===== src/rtl/fifo_param_mem_if.sv =====
// Bus bundle for fifo_param_mem: push/pop requests, popped data and occupancy/status flags.
// The master modport belongs to the producer/consumer side; the slave modport belongs to the FIFO.
interface fifo_param_mem_if #(
  parameter int DATA_SIZE = 8,
  parameter int ADDR_SIZE = 3
);
  // Handshake: write is taken on a posedge when !full, or when full and read is also
  // taken on that edge. read is taken on a posedge when !empty. valid_out is high for
  // exactly the cycle after a taken read, while data_out holds that popped word.
  // Requests that are not taken are dropped and never retried by the FIFO.
  logic                 write;
  logic                 read;
  logic [DATA_SIZE-1:0] data_in;
  logic [DATA_SIZE-1:0] data_out;
  logic                 valid_out;
  logic                 full;
  logic                 empty;
  logic                 almost_full;
  logic                 almost_empty;
  logic [ADDR_SIZE:0]   fifo_count;
  logic [1:0]           error_out;

  modport master (
    output write, read, data_in,
    input  data_out, valid_out, full, empty, almost_full, almost_empty, fifo_count, error_out
  );

  modport slave (
    input  write, read, data_in,
    output data_out, valid_out, full, empty, almost_full, almost_empty, fifo_count, error_out
  );
endinterface


===== src/rtl/fifo_param_mem.sv =====
// Parametrised synchronous FIFO with internal pointers, occupancy count and threshold flags.
// Optional sticky overflow/underflow flags on error_out are built when FIFO_ERR_FLAGS_EN is defined.
module fifo_param_mem #(
  parameter int DATA_SIZE       = 8,
  parameter int ADDR_SIZE       = 3,
  parameter int ALMOST_FULL_TH  = 6,
  parameter int ALMOST_EMPTY_TH = 2
) (
  input logic              clk,
  input logic              reset,
  fifo_param_mem_if.slave  bus
);
  localparam int DEPTH = 2 ** ADDR_SIZE;
  localparam logic [ADDR_SIZE:0] FULL_CNT = {1'b1, {ADDR_SIZE{1'b0}}};
  localparam logic [ADDR_SIZE:0] AF_CNT   = (ADDR_SIZE+1)'(ALMOST_FULL_TH);
  localparam logic [ADDR_SIZE:0] AE_CNT   = (ADDR_SIZE+1)'(ALMOST_EMPTY_TH);

  logic [DATA_SIZE-1:0] mem [DEPTH];
  logic [ADDR_SIZE-1:0] wr_ptr;
  logic [ADDR_SIZE-1:0] rd_ptr;
  logic [ADDR_SIZE:0]   count;
  logic [DATA_SIZE-1:0] data_out_q;
  logic                 valid_q;
  logic                 full_c;
  logic                 empty_c;
  logic                 wr_accept;
  logic                 rd_accept;

  assign full_c  = (count == FULL_CNT);
  assign empty_c = (count == '0);

  // A full FIFO still takes a write when the same edge pops, since that pop frees the slot.
  assign rd_accept = bus.read && !empty_c;
  assign wr_accept = bus.write && (!full_c || bus.read);

  // Storage is deliberately not reset; reset only suppresses the write.
  always_ff @(posedge clk) begin
    if (!reset && wr_accept) begin
      mem[wr_ptr] <= bus.data_in;
    end
  end

  always_ff @(posedge clk) begin
    if (reset) begin
      wr_ptr     <= '0;
      rd_ptr     <= '0;
      count      <= '0;
      data_out_q <= '0;
      valid_q    <= 1'b0;
    end else begin
      valid_q <= rd_accept;
      if (wr_accept) begin
        wr_ptr <= wr_ptr + ADDR_SIZE'(1);
      end
      if (rd_accept) begin
        rd_ptr     <= rd_ptr + ADDR_SIZE'(1);
        data_out_q <= mem[rd_ptr];
      end
      case ({wr_accept, rd_accept})
        2'b10:   count <= count + (ADDR_SIZE+1)'(1);
        2'b01:   count <= count - (ADDR_SIZE+1)'(1);
        default: count <= count;
      endcase
    end
  end

`ifdef FIFO_ERR_FLAGS_EN
  logic [1:0] error_q;

  // Sticky on the offending request itself, independent of whether anything was accepted.
  always_ff @(posedge clk) begin
    if (reset) begin
      error_q <= 2'b00;
    end else begin
      if (bus.write && !bus.read && full_c) begin
        error_q[1] <= 1'b1;
      end
      if (bus.read && empty_c) begin
        error_q[0] <= 1'b1;
      end
    end
  end

  assign bus.error_out = error_q;
`else
  assign bus.error_out = 2'b00;
`endif

  assign bus.data_out     = data_out_q;
  assign bus.valid_out    = valid_q;
  assign bus.fifo_count   = count;
  assign bus.full         = full_c;
  assign bus.empty        = empty_c;
  assign bus.almost_full  = (count >= AF_CNT);
  assign bus.almost_empty = (count <= AE_CNT);
endmodule


===== src/flat_wrapper.sv =====
// flat-port wrapper written by rule: the top's interface ports become plain ports
module fifo_param_mem_flat 
#(
  parameter int DATA_SIZE       = 8,
  parameter int ADDR_SIZE       = 3,
  parameter int ALMOST_FULL_TH  = 6,
  parameter int ALMOST_EMPTY_TH = 2
)
  (clk, reset, bus_write, bus_read, bus_data_in, bus_data_out, bus_valid_out, bus_full, bus_empty, bus_almost_full, bus_almost_empty, bus_fifo_count, bus_error_out);
  fifo_param_mem_if #(.DATA_SIZE(DATA_SIZE), .ADDR_SIZE(ADDR_SIZE)) bus_i ();
  input logic clk;
  input logic reset;
  input wire logic [$bits(bus_i.write)-1:0] bus_write;
  input wire logic [$bits(bus_i.read)-1:0] bus_read;
  input wire logic [$bits(bus_i.data_in)-1:0] bus_data_in;
  output wire logic [$bits(bus_i.data_out)-1:0] bus_data_out;
  output wire logic [$bits(bus_i.valid_out)-1:0] bus_valid_out;
  output wire logic [$bits(bus_i.full)-1:0] bus_full;
  output wire logic [$bits(bus_i.empty)-1:0] bus_empty;
  output wire logic [$bits(bus_i.almost_full)-1:0] bus_almost_full;
  output wire logic [$bits(bus_i.almost_empty)-1:0] bus_almost_empty;
  output wire logic [$bits(bus_i.fifo_count)-1:0] bus_fifo_count;
  output wire logic [$bits(bus_i.error_out)-1:0] bus_error_out;
  assign bus_i.write = bus_write;
  assign bus_i.read = bus_read;
  assign bus_i.data_in = bus_data_in;
  assign bus_data_out = bus_i.data_out;
  assign bus_valid_out = bus_i.valid_out;
  assign bus_full = bus_i.full;
  assign bus_empty = bus_i.empty;
  assign bus_almost_full = bus_i.almost_full;
  assign bus_almost_empty = bus_i.almost_empty;
  assign bus_fifo_count = bus_i.fifo_count;
  assign bus_error_out = bus_i.error_out;
  fifo_param_mem #(.DATA_SIZE(DATA_SIZE), .ADDR_SIZE(ADDR_SIZE), .ALMOST_FULL_TH(ALMOST_FULL_TH), .ALMOST_EMPTY_TH(ALMOST_EMPTY_TH)) u_core (.clk(clk), .reset(reset), .bus(bus_i));
endmodule

===== config.mk =====
export PLATFORM = ihp-sg13g2
export DESIGN_NAME = fifo_param_mem_flat
export DESIGN_NICKNAME = d
export VERILOG_FILES = /design/src/rtl/fifo_param_mem_if.sv /design/src/rtl/fifo_param_mem.sv /design/src/flat_wrapper.sv
export SDC_FILE = /design/constraint.sdc
export NUM_CORES = 1
export LEC_CHECK = 0
export BUFFER_PORTS_ARGS = -buffer_cell sg13g2_buf_1
export CAP_MARGIN = 20
export CORE_MARGIN = 17
export CORE_UTILIZATION = 40
export CTS_BUF_LIST = sg13g2_buf_8 sg13g2_buf_16
export CTS_CLUSTER_SIZE = 6
export DETAILED_ROUTE_END_ITERATION = 16
export PLACE_DENSITY_LB_ADDON = 0.2
export SLEW_MARGIN = 30
export SYNTH_ARGS = -nofsm -noshare
export SYNTH_HDL_FRONTEND = slang
export SYNTH_SLANG_ARGS = --single-unit

===== constraint.sdc =====
create_clock -name clk -period 2.32 [get_ports clk]
set_clock_uncertainty 0.05 [all_clocks]
set_input_delay 0.464 -clock clk [delete_from_list [all_inputs] [get_ports clk]]
set_output_delay 0.464 -clock clk [all_outputs]
set_load 0.01 [all_outputs]

==> results of run 1 <==
-- power by group through the flow --
stage                     sequential (W)  combinational [W]  clock [W]
after global routing             0.00223           0.000338    0.00161
final                            0.00222           0.000306    0.00153
after floorplan                  0.00221           0.000253          0
after global placement           0.00224           0.000302          0
after CTS                        0.00222           0.000309    0.00155
after detailed placement         0.00224           0.000306          0
-- worst paths after layout --
kind	slack, ns	startpoint	endpoint
hold / removal	0.27	u_core.mem[3][5]	u_core.mem[3][5]
setup reg to reg	0.67	u_core.bus.fifo_count[2]	u_core.bus.data_out[4]
hold reg to reg	0.27	u_core.mem[3][5]	u_core.mem[3][5]
setup / recovery	0.64	u_core.bus.fifo_count[2]	bus_empty
-- state kept, by name, indices dropped and copies added, names as in the netlist --
signal and count:
u_core.bus.valid_out 1, u_core.bus.fifo_count 4, u_core.rd_ptr 3, u_core.wr_ptr 3
u_core.mem 64, u_core.bus.data_out 8
-- worst max-delay path: cells and delay by family, from the launching register on --
kind / cells / cell delay [ns]
and+or+nand+nor: 1 / 0.25
buffers and inverters: 4 / 0.44
DFF: 1 / 0.17
-- stage by stage --
step | setup slack, ns | hold slack, ns
2_1_floorplan | 0.926 | 0.249
3_3_place_gp | 0.394 | 0.259
3_5_place_dp | 0.355 | 0.260
4_1_cts | 0.633 | 0.270
5_1_grt | 0.486 | 0.278
6_report | 0.642 | 0.266
-- cell usage after synthesis (2+ instances only) --
master / n
nor2_1: 8
or2_1: 3
or4_1: 6
nand2_1: 5
and2_1: 3
mux4_1: 16
nand3b_1: 4
xor2_1: 2
buf_2: 9
dfrbpq_1: 83
a21oi_1: 22
nand2b_1: 4
nand3_1: 7
nor2b_1: 9
nor4_2: 2
o21ai_1: 14
nor3_1: 5
buf_1: 7
inv_1: 7
mux2_1: 66
buf_4: 2
buf_8: 4
nand4_1: 3
-- kinds of logic after synthesis --
family	after synthesis	synth area share, %
flip-flops	83	56.4
multiplexers	82	25.1
XOR/XNOR	3	0.604
buffers and inverters	29	4.08
AND/OR/NAND/NOR	62	8.76
AO/OA/AOI/OAI	38	4.88
other	2	0.201
-- layout by cell type, fill, tap and decap left out, types with 2 or more instances in the layout --
cell type and count:
mux4_1 16, nand4_1 3, or2_1 3, a21oi_1 22, nor4_2 2, nand3b_1 4, mux2_1 66, nor2_1 8
or4_1 6, inv_1 20, nor2b_1 9, buf_16 16, and2_1 3, xor2_1 2, buf_2 3, nand2_1 5
buf_1 44, nand2b_1 4, tiehi 83, o21ai_1 14, nor3_1 5, tielo 2, nand3_1 7, dfrbpq_1 83
-- metal layers --
layer   up-vias  part of all wire (%)
Metal1     1348                     -
Metal4        0                   1.3
Metal5        -                     0
Metal2     1152                    54
Metal3       25                    45
-- cell type report --
cell class              count  area share (%)
inverters                   7           0.437
multi-input cells         185            32.5
repair buffers             47            3.97
clock inverters            13           0.811
flip-flops and latches     83            46.6
tie cells                  85            7.07
clock buffers              17            8.59
==> summary.md, run 1 <==
| Metric | Value |
|---|---|
| Run status | `finished, violations left` |
| Failing checks | `fanout limit` |
| Critical Path RT | `1.81 ns` |
| Detailed-route DRC error count | `0` |
| Final Cell Area | `8720 um^2` |
| Largest net degree at the start of global routing | `17` |
| Core Region | `17700 um^2` |
| GR Util Metal3 | `9.55%` |
| Multi-input logic area | `2830 um^2` |
| Area grow syn2layout | `21.0%` |
| Vias | `2525` |
| RSZ-0062 raised after global routing | `false` |
| Avg Vias per Cell | `5.78` |
| Clock-pin slew on the worst setup and hold paths | `0.03 ns` |
| Die H | `168 um` |
| H-tree depth reported by CTS | `4` |
| Grt ovf | `0` |
| Gate power share | `7.5%` |
| Post-route non-filler standard cell count | `437` |
| Max-cap violations | `0` |
| Max VDD drop | `0.00290 V` |
| WL final | `11900 um` |
| Final setup viols | `0` |
| Estimated wirelength of the detail-placed design | `8270 um` |
| Int Pwr | `0.00339 W` |
| Metal2 Resource Use GR | `15.3%` |
| Setup Buffers After CTS | `0` |
| Tot Pwr | `0.00405 W` |
| Share of post-route cells with drive strength above 1 | `5.49%` |
| Yosys top cell area share | `56.4%` |
| TNS Setup | `0 ns` |
| # diodes | `0` |
| Max-fanout violation count | `1` |
| Hold depth | `1` |
| Switching Fraction | `16.3%` |
| CP Capture Type | `output pin` |
| FP Rows | `35` |
| Clk Tree Root Cell | `buf_8` |
| HP Class | `register to register` |
| Synth warn | `1` |
| Area of the die | `28300 um^2` |
| Most area-consuming cells after synthesis | `dfrbpq_1, mux2_1, mux4_1` |
| Metal4 wire len | `149 um` |
| # fillers | `981` |
| Mean Syn Cell Area | `24.1 um^2` |
| TritonCTS clock tree | `done` |
| Mapped Cells | `299` |
| Total track usage | `6.04%` |
| Post-synth top area cell | `dfrbpq_1` |
| Metal3 wire len | `5350 um` |
| CP most frequent cell | `buf_1` |
| Wl on Metal2 | `6420 um` |
| CP Launch Type | `register` |
| Crit-path max cell delay | `0.25 ns` |
| FF-to-FF path depth | `8` |
| #FFs+latches synth | `83` |
| Latest clock arrival within the worst-skew pair | `0.30 ns` |
| Clk pwr share | `37.7%` |
| WL/cell | `27.3 um` |
| Register area share after synthesis | `56.4%` |
| CP cell instances | `buf_1 > buf_1 > or4_1 > inv_1 > buf_1` |
| Antenna Nets Post-Route | `0` |
| Drt pass-1 iters | `4` |
| GRT busiest layer | `Metal2` |
| Max Fanout on Critical Path | `8` |
| Crit Path Class | `register to output pin` |
| Die width | `168 um` |
| Clock buffer count from CTS | `17` |
| Initial core utilization | `40.7%` |
| Data arrival time of the critical path | `1.16 ns` |
| Lkg Pwr | `615 nW` |
| Antenna violations before repair | `0` |
| Metal4 Resource Use GR | `0%` |
| Predominant post-synthesis flop cell | `dfrbpq_1` |
| NetSw | `0.000659 W` |
| Post-CTS Resized | `0` |
| Crit path max-delay cell type | `or4_1` |
| Dpl cells | `407` |
| Fmax | `0.596 GHz` |
| Core Util, Final | `49.2%` |
| IO buf count | `28` |
| # IOs | `31` |
| Register share of total power | `54.7%` |
| Max Slew Vio Count | `0` |
| Slew @ Worst Pin | `0.782 ns` |
| Period utilisation layout | `72.3%` |
| Mapped Area | `7210 um^2` |
| Final Hold Vio Count | `0` |
| Max Root-Sink Buffers | `2` |
| Final min period | `1.68 ns` |
| N_taps | `0` |
| Vias in the first global route | `2736` |
| Placed cell areas | `7900 um^2` |
| FF/Latch Area | `4070 um^2` |
| First-pass GRT wire length | `18700 um` |
| Synth unique cells | `31` |
| PwrDens | `464 nW/um^2` |
| Slew headroom | `68.8%` |
| Hold Buf Count CTS | `0` |
| Fin nets | `438` |
| Clk sinks | `83` |
| Initial DRC Count | `150` |
| Gpl congestion | `0.453` |
(Power assumes the default switching activity.)
==> inputs of run 2 (changes only) <==
clock period = 1.7 ns   (was 2.32 ns; I/O delays follow)
==> run 2 against run 1 <==
  * The run still ends with fanout limit unresolved
  * Final cell count rose by 0.46%
  * Via count fell by 0.51%
  * Sequential power rose by 36%
  * Clock power rose by 35%
  * Clock-buffer cell count did not move
  * Critical path type is now register to register
  * Largest cell class unchanged
  * Largest power group unchanged
==> summary.md, run 2 (synthesis gave the netlist of run 1 again) <==
| Metric | Value |
|---|---|
| Die H | `168 um (unchanged)` |
| PwrDens | `629 nW/um^2 (+36%)` |
| Max VDD drop | `0.00535 V (+84%)` |
| Hold Startpoint | `u_core.mem[7][0]` |
| Slew @ Worst Pin | `0.398 ns (-0.384 ns)` |
| Reg2reg start | `u_core.bus.fifo_count[0]` |
| Area of the die | `28300 um^2 (unchanged)` |
| Slew headroom | `84.1% (+15 points)` |
| Clk sinks | `83 (unchanged)` |
| FF-to-FF path depth | `4 (-4)` |
| HP Class | `register to register` |
| Critical Path Source | `u_core.bus.fifo_count[0]` |
| Max-fanout violation count | `1 (unchanged)` |
| Initial DRC Count | `78 (-48%)` |
| Antenna Nets Post-Route | `0 (unchanged)` |
| TritonCTS clock tree | `done` |
| Hold Buf Count CTS | `0 (unchanged)` |
| Final worst slack | `0.179 ns (-0.463 ns)` |
| Avg Vias per Cell | `5.72 (-0.97%)` |
| Antenna violations before repair | `0 (unchanged)` |
| # fillers | `978 (-0.31%)` |
| Final Hold Vio Count | `0 (unchanged)` |
| Post-CTS Resized | `0 (unchanged)` |
| Largest net degree at the start of global routing | `17 (unchanged)` |
| Failing checks | `fanout limit` |
| Max Slew Vio Count | `0 (unchanged)` |
| Core Util, Final | `49.4% (+0.18 points)` |
| Most frequent cells in the layout | `dfrbpq_1, tiehi, mux2_1` |
| Final setup viols | `0 (unchanged)` |
| Max-cap violations | `0 (unchanged)` |
| Clock-pin slew on the worst setup and hold paths | `0.03 ns (about the same)` |
| Vias | `2512 (-0.51%)` |
| Lkg Pwr | `613 nW (-0.24%)` |
| Final min period | `1.52 ns` |
| FP Rows | `35 (unchanged)` |
| Grt ovf | `0 (unchanged)` |
| RSZ-0062 raised after global routing | `false` |
| Period utilisation layout | `89.5%` |
| Hold depth | `1 (unchanged)` |
| Run status | `finished, violations left` |
| Max Root-Sink Buffers | `2 (unchanged)` |
| Area grow syn2layout | `21.4%` |
| Crit-path max cell delay | `0.39 ns (+0.14 ns)` |
| IO buf count | `28 (unchanged)` |
| Vias in the first global route | `2731 (-0.18%)` |
| Top reg by flops | `u_core.mem` |
| Data arrival time of the critical path | `1.64 ns (+0.48 ns)` |
| Worst Path Buf+Inv | `0 (-4)` |
| Crit-path leading delay family | `simple AND/OR/NAND/NOR gates` |
| WL/cell | `25.8 um (-5.4%)` |
| Estimated wirelength of the detail-placed design | `8160 um (-1.4%)` |
| Pre-CTS setup slack | `0.153 ns (-0.202 ns)` |
| N_taps | `0 (unchanged)` |
| Crit path max-delay cell type | `or4_1` |
| Fin nets | `440 (+0.46%)` |
| CP Depth | `4 (-1)` |
| Setup Buffers After CTS | `0 (unchanged)` |
| Gpl congestion | `0.455 (+0.46%)` |
| CP Launch Type | `register` |
| Crit Path Class | `register to register` |
| TNS Setup | `0 ns (unchanged)` |
| First-pass GRT wire length | `18100 um (-3.5%)` |
| Detailed-route DRC error count | `0 (unchanged)` |
| Die width | `168 um (unchanged)` |
| Clk Tree Root Cell | `buf_8` |
| Fmax | `0.658 GHz` |
| CP Capture Type | `register` |
| Core Region | `17700 um^2 (unchanged)` |
| Critical Path RT | `1.82 ns (about the same)` |
| Latest clock arrival within the worst-skew pair | `0.29 ns (about the same)` |
| Share of post-route cells with drive strength above 1 | `5.92% (+0.43 points)` |
| Final hold slack | `0.267 ns (+0.000765 ns)` |
| Drt pass-1 iters | `4 (unchanged)` |
| Initial core utilization | `40.7% (unchanged)` |
| Max reg flops | `64 (unchanged)` |
| # IOs | `31 (unchanged)` |
| Total track usage | `5.73% (-0.31 points)` |
| Clock buffer count from CTS | `17 (unchanged)` |
| Max Fanout on Critical Path | `8 (unchanged)` |
| Tot Pwr | `0.00551 W (+36%)` |
| H-tree depth reported by CTS | `4 (unchanged)` |
| # diodes | `0 (unchanged)` |
| WL final | `11300 um (-5.0%)` |
| CP cell instances | `nand2b_2 > nor4_2 > or4_1 > mux2_1` |
[run 2: changes by cell type in the layout (fill, tap and decap cells not counted), sizes merged]
cell,before,now
buf,64,66
[run 2: final cells by class]
cell class | instances | area [um^2] | area share (%)
Clock buffer | 17 | 749 | 8.56
Clock inverter | 13 | 70.8 | 0.808
Inverter | 7 | 38.1 | 0.435
Tie cell | 85 | 617 | 7.05
Timing Repair Buffer | 49 | 379 | 4.33
Multi-Input combinational cell | 185 | 2830 | 32.4
Sequential cell | 83 | 4070 | 46.4
[run 2: where the power goes]
part	internal, W	total (W)	switching [W]
clock network	0.00143	0.00206	0.000634
logic	0.000254	0.000415	0.000161
registers	0.00294	0.00303	0.0000876
total	0.00463	0.00551	0.000883
[run 2: per-stage QoR]
step	instance area, um^2	instances
2_1_floorplan	7810	382
3_3_place_gp	7930	409
3_5_place_dp	7930	409
4_1_cts	8750	439
5_1_grt	8750	439
6_report	8750	439
[run 2: per-layer routing]
layer | track usage [%] | wire (um) | up-vias
Metal1 | - | - | 1355
Metal2 | 14.2 | 6060 | 1144
Metal3 | 9.30 | 5160 | 13
Metal4 | 0 | 105 | 0
Metal5 | 0 | 0 | -
[run 2: worst paths after layout]
path / endpoint / slack (ns)
max: u_core.mem[0][0] / 0.18
min: u_core.mem[7][0] / 0.27
min reg2reg: u_core.mem[7][0] / 0.27
max reg2reg: u_core.mem[0][0] / 0.18
[run 2: worst reg2reg max path: stages, from the launching register on]
cell	delay (ns)
dfrbpq_1	0.24
nand2b_2	0.17
nor4_2	0.32
or4_1	0.39
mux2_1	0.23
==> inputs of run 3 (changes only) <==
ABC_CLOCK_PERIOD_IN_PS = 1700   (was unset)
BUFFER_PORTS_ARGS = unset   (was -buffer_cell sg13g2_buf_1)
DONT_BUFFER_PORTS = 1   (was unset)
SETUP_SLACK_MARGIN = 0.05   (was unset)
==> run 3 against run 2 <==
  * The run still ends with fanout limit unresolved
  * Hold slack lost 0.22 ns
  * Largest power group unchanged
  * Wire length up 2.4%
  * First-iteration DRC count up 7.7%
  * Combinational power fell by 9.2%
  * Maximum frequency grew 0.89%
  * Die area stayed put
  * Sequential power barely moved
  * Global-route usage up 0.22 points
==> summary.md, run 3 (synthesis gave the netlist of run 1 again) <==
| Metric | Value |
|---|---|
| Core Region | `17700 um^2 (unchanged)` |
| Max-fanout violation count | `1 (unchanged)` |
| Largest net degree at the start of global routing | `17 (unchanged)` |
| TritonCTS clock tree | `done` |
| Gate power share | `6.9% (-0.6 points)` |
| Gpl congestion | `0.457 (+0.46%)` |
| Max VDD drop | `0.00505 V (-5.6%)` |
| Final Hold Vio Count | `0 (unchanged)` |
| WL final | `11600 um (+2.4%)` |
| Area of the die | `28300 um^2 (unchanged)` |
| Clk pwr share | `37.9% (+0.4 points)` |
| Slew headroom | `72.7% (-11 points)` |
| Lkg Pwr | `624 nW (+1.8%)` |
| Antenna violations before repair | `0 (unchanged)` |
| Max reg flops | `64 (unchanged)` |
| # IOs | `31 (unchanged)` |
| First-pass GRT wire length | `18400 um (+1.7%)` |
| Max Fanout on Critical Path | `8 (unchanged)` |
| Final setup viols | `0 (unchanged)` |
| Fin nets | `412 (-6.4%)` |
| Fmax | `0.663 GHz (+0.89%)` |
| Estimated wirelength of the detail-placed design | `8240 um (+0.91%)` |
| Vias | `2390 (-4.9%)` |
| Critical Path Source | `u_core.bus.fifo_count[1]` |
| Metal3 wire len | `5260 um (+2.0%)` |
| Critical Path RT | `1.82 ns (about the same)` |
| Hold Startpoint | `reset` |
| Failing checks | `fanout limit` |
| Die width | `168 um (unchanged)` |
| HP Class | `input port to register` |
| Hold depth | `1 (unchanged)` |
| Top layer in use | `Metal4` |
| FF-to-FF path depth | `3 (-1)` |
| Data arrival time of the critical path | `1.63 ns (about the same)` |
| Final min period | `1.51 ns (-0.0134 ns)` |
| Total track usage | `5.95% (+0.22 points)` |
| Area grow syn2layout | `18.9%` |
| FP Rows | `35 (unchanged)` |
| Avg Vias per Cell | `5.82 (+1.6%)` |
| Register share of total power | `55.2% (+0.2 points)` |
| Share of post-route cells with drive strength above 1 | `6.57% (+0.65 points)` |
| Die H | `168 um (unchanged)` |
| Crit path to | `u_core.mem[2][2]` |
| Detailed-route DRC error count | `0 (unchanged)` |
| WL/cell | `28.2 um (+9.4%)` |
| NetSw | `0.000873 W (-1.1%)` |
| CP Capture Type | `register` |
| Metal4 wire len | `69 um (-34%)` |
| Clock-pin slew on the worst setup and hold paths | `0.03 ns (about the same)` |
| Crit Reg-Reg Endpoint | `u_core.mem[2][2]` |
| Run status | `finished, violations left` |
| Vias in the first global route | `2594 (-5.0%)` |
| N_taps | `0 (unchanged)` |
| RSZ-0062 raised after global routing | `false` |
| Slew @ Worst Pin | `0.684 ns (+0.286 ns)` |
| Top reg by flops | `u_core.mem` |
| Period utilisation layout | `88.7% (-0.79 points)` |
| Initial DRC Count | `84 (+7.7%)` |
| Clk sinks | `83 (unchanged)` |
| Max Slew Vio Count | `0 (unchanged)` |
| Final worst slack | `0.193 ns (+0.0134 ns)` |
| H-tree depth reported by CTS | `4 (unchanged)` |
| Antenna Nets Post-Route | `0 (unchanged)` |
| Clock buffer count from CTS | `17 (unchanged)` |
| PwrDens | `640 nW/um^2 (+1.8%)` |
| Max Root-Sink Buffers | `2 (unchanged)` |
| Max-cap violations | `0 (unchanged)` |
| # fillers | `983 (+0.51%)` |
| Pre-CTS setup slack | `-0.0258 ns (-0.179 ns)` |
| CP Launch Type | `register` |
| Post-CTS Resized | `0 (unchanged)` |
| # diodes | `0 (unchanged)` |
| Clk Tree Root Cell | `buf_8` |
| Wl on Metal2 | `6260 um (+3.4%)` |
| Int Pwr | `0.00461 W (-0.28%)` |
| Switching Fraction | `15.9% (-0.11 points)` |
| Drt pass-1 iters | `4 (unchanged)` |
| Initial core utilization | `40.7% (unchanged)` |
| TNS Setup | `0 ns (unchanged)` |
| IO buf count | `0 (-100%)` |
| Reg2reg setup slack | `0.19 ns (about the same)` |
| Grt ovf | `0 (unchanged)` |
| Latest clock arrival within the worst-skew pair | `0.29 ns (about the same)` |
| Most frequent cells in the layout | `dfrbpq_1, tiehi, mux2_1` |
| Crit Path Class | `register to register` |
| Reg2reg start | `u_core.bus.fifo_count[1]` |
-- run 3: how the worst min path moves through the flow --
stage / endpoint
after global routing: u_core.bus.fifo_count[1]
after CTS: u_core.bus.fifo_count[3]
after global placement: u_core.mem[1][5]
final: u_core.wr_ptr[0]
after floorplan: u_core.mem[5][1]
after detailed placement: u_core.mem[0][1]
-- run 3: final cells by class --
cell class	count	area (um^2)	area share [%]
multi-input combinational	185	2830	33.1
clock inverter	13	70.8	0.826
clock buffer	17	749	8.74
inverter	7	38.1	0.445
sequential	83	4070	47.4
tie	85	617	7.20
timing repair buffer	21	194	2.27
-- run 3: stage by stage --
step / power, W / util [%] / cell area [um^2] / std cells / hold slack, ns
finish: 0.00549 / 48.4 / 8570 / 411 / 0.0491
global route: 0.00566 / 48.4 / 8570 / 411 / 0.0354
CTS: 0.00553 / 48.2 / 8550 / 409 / 0.0404
detailed placement: 0.00343 / 43.5 / 7710 / 378 / 0.260
global placement: 0.00343 / 43.5 / 7710 / 378 / 0.258
floorplan: 0.00337 / - / 7810 / 382 / 0.249
-- run 3: repair_timing --
item,4_1_cts,5_1_grt
pin swaps,1,1
endpoints found under the setup margin,8,8
setup buffers,1,2
hold buffers,0,0
-- run 3: critical path: stages, from the launching register on --
cell and delay (ns):
dfrbpq_1 0.28, or4_1 0.21, nand4_1 0.59, mux2_1 0.26
-- run 3: metal layers --
metal	GRT usage, %	vias to the layer above
Metal1	-	1301
Metal2	14.7	1073
Metal3	9.68	16
Metal4	0	0
Metal5	0	-
-- run 3: power groups by stage --
| stage | clock, W | combinational, W | sequential (W) |
|---|---|---|---|
| 2_1_floorplan | 0 | 0.000345 | 0.00302 |
| 3_3_place_gp | 0 | 0.000370 | 0.00306 |
| 3_5_place_dp | 0 | 0.000374 | 0.00306 |
| 4_1_cts | 0.00212 | 0.000378 | 0.00304 |
| 5_1_grt | 0.00219 | 0.000413 | 0.00305 |
| 6_report | 0.00208 | 0.000377 | 0.00303 |
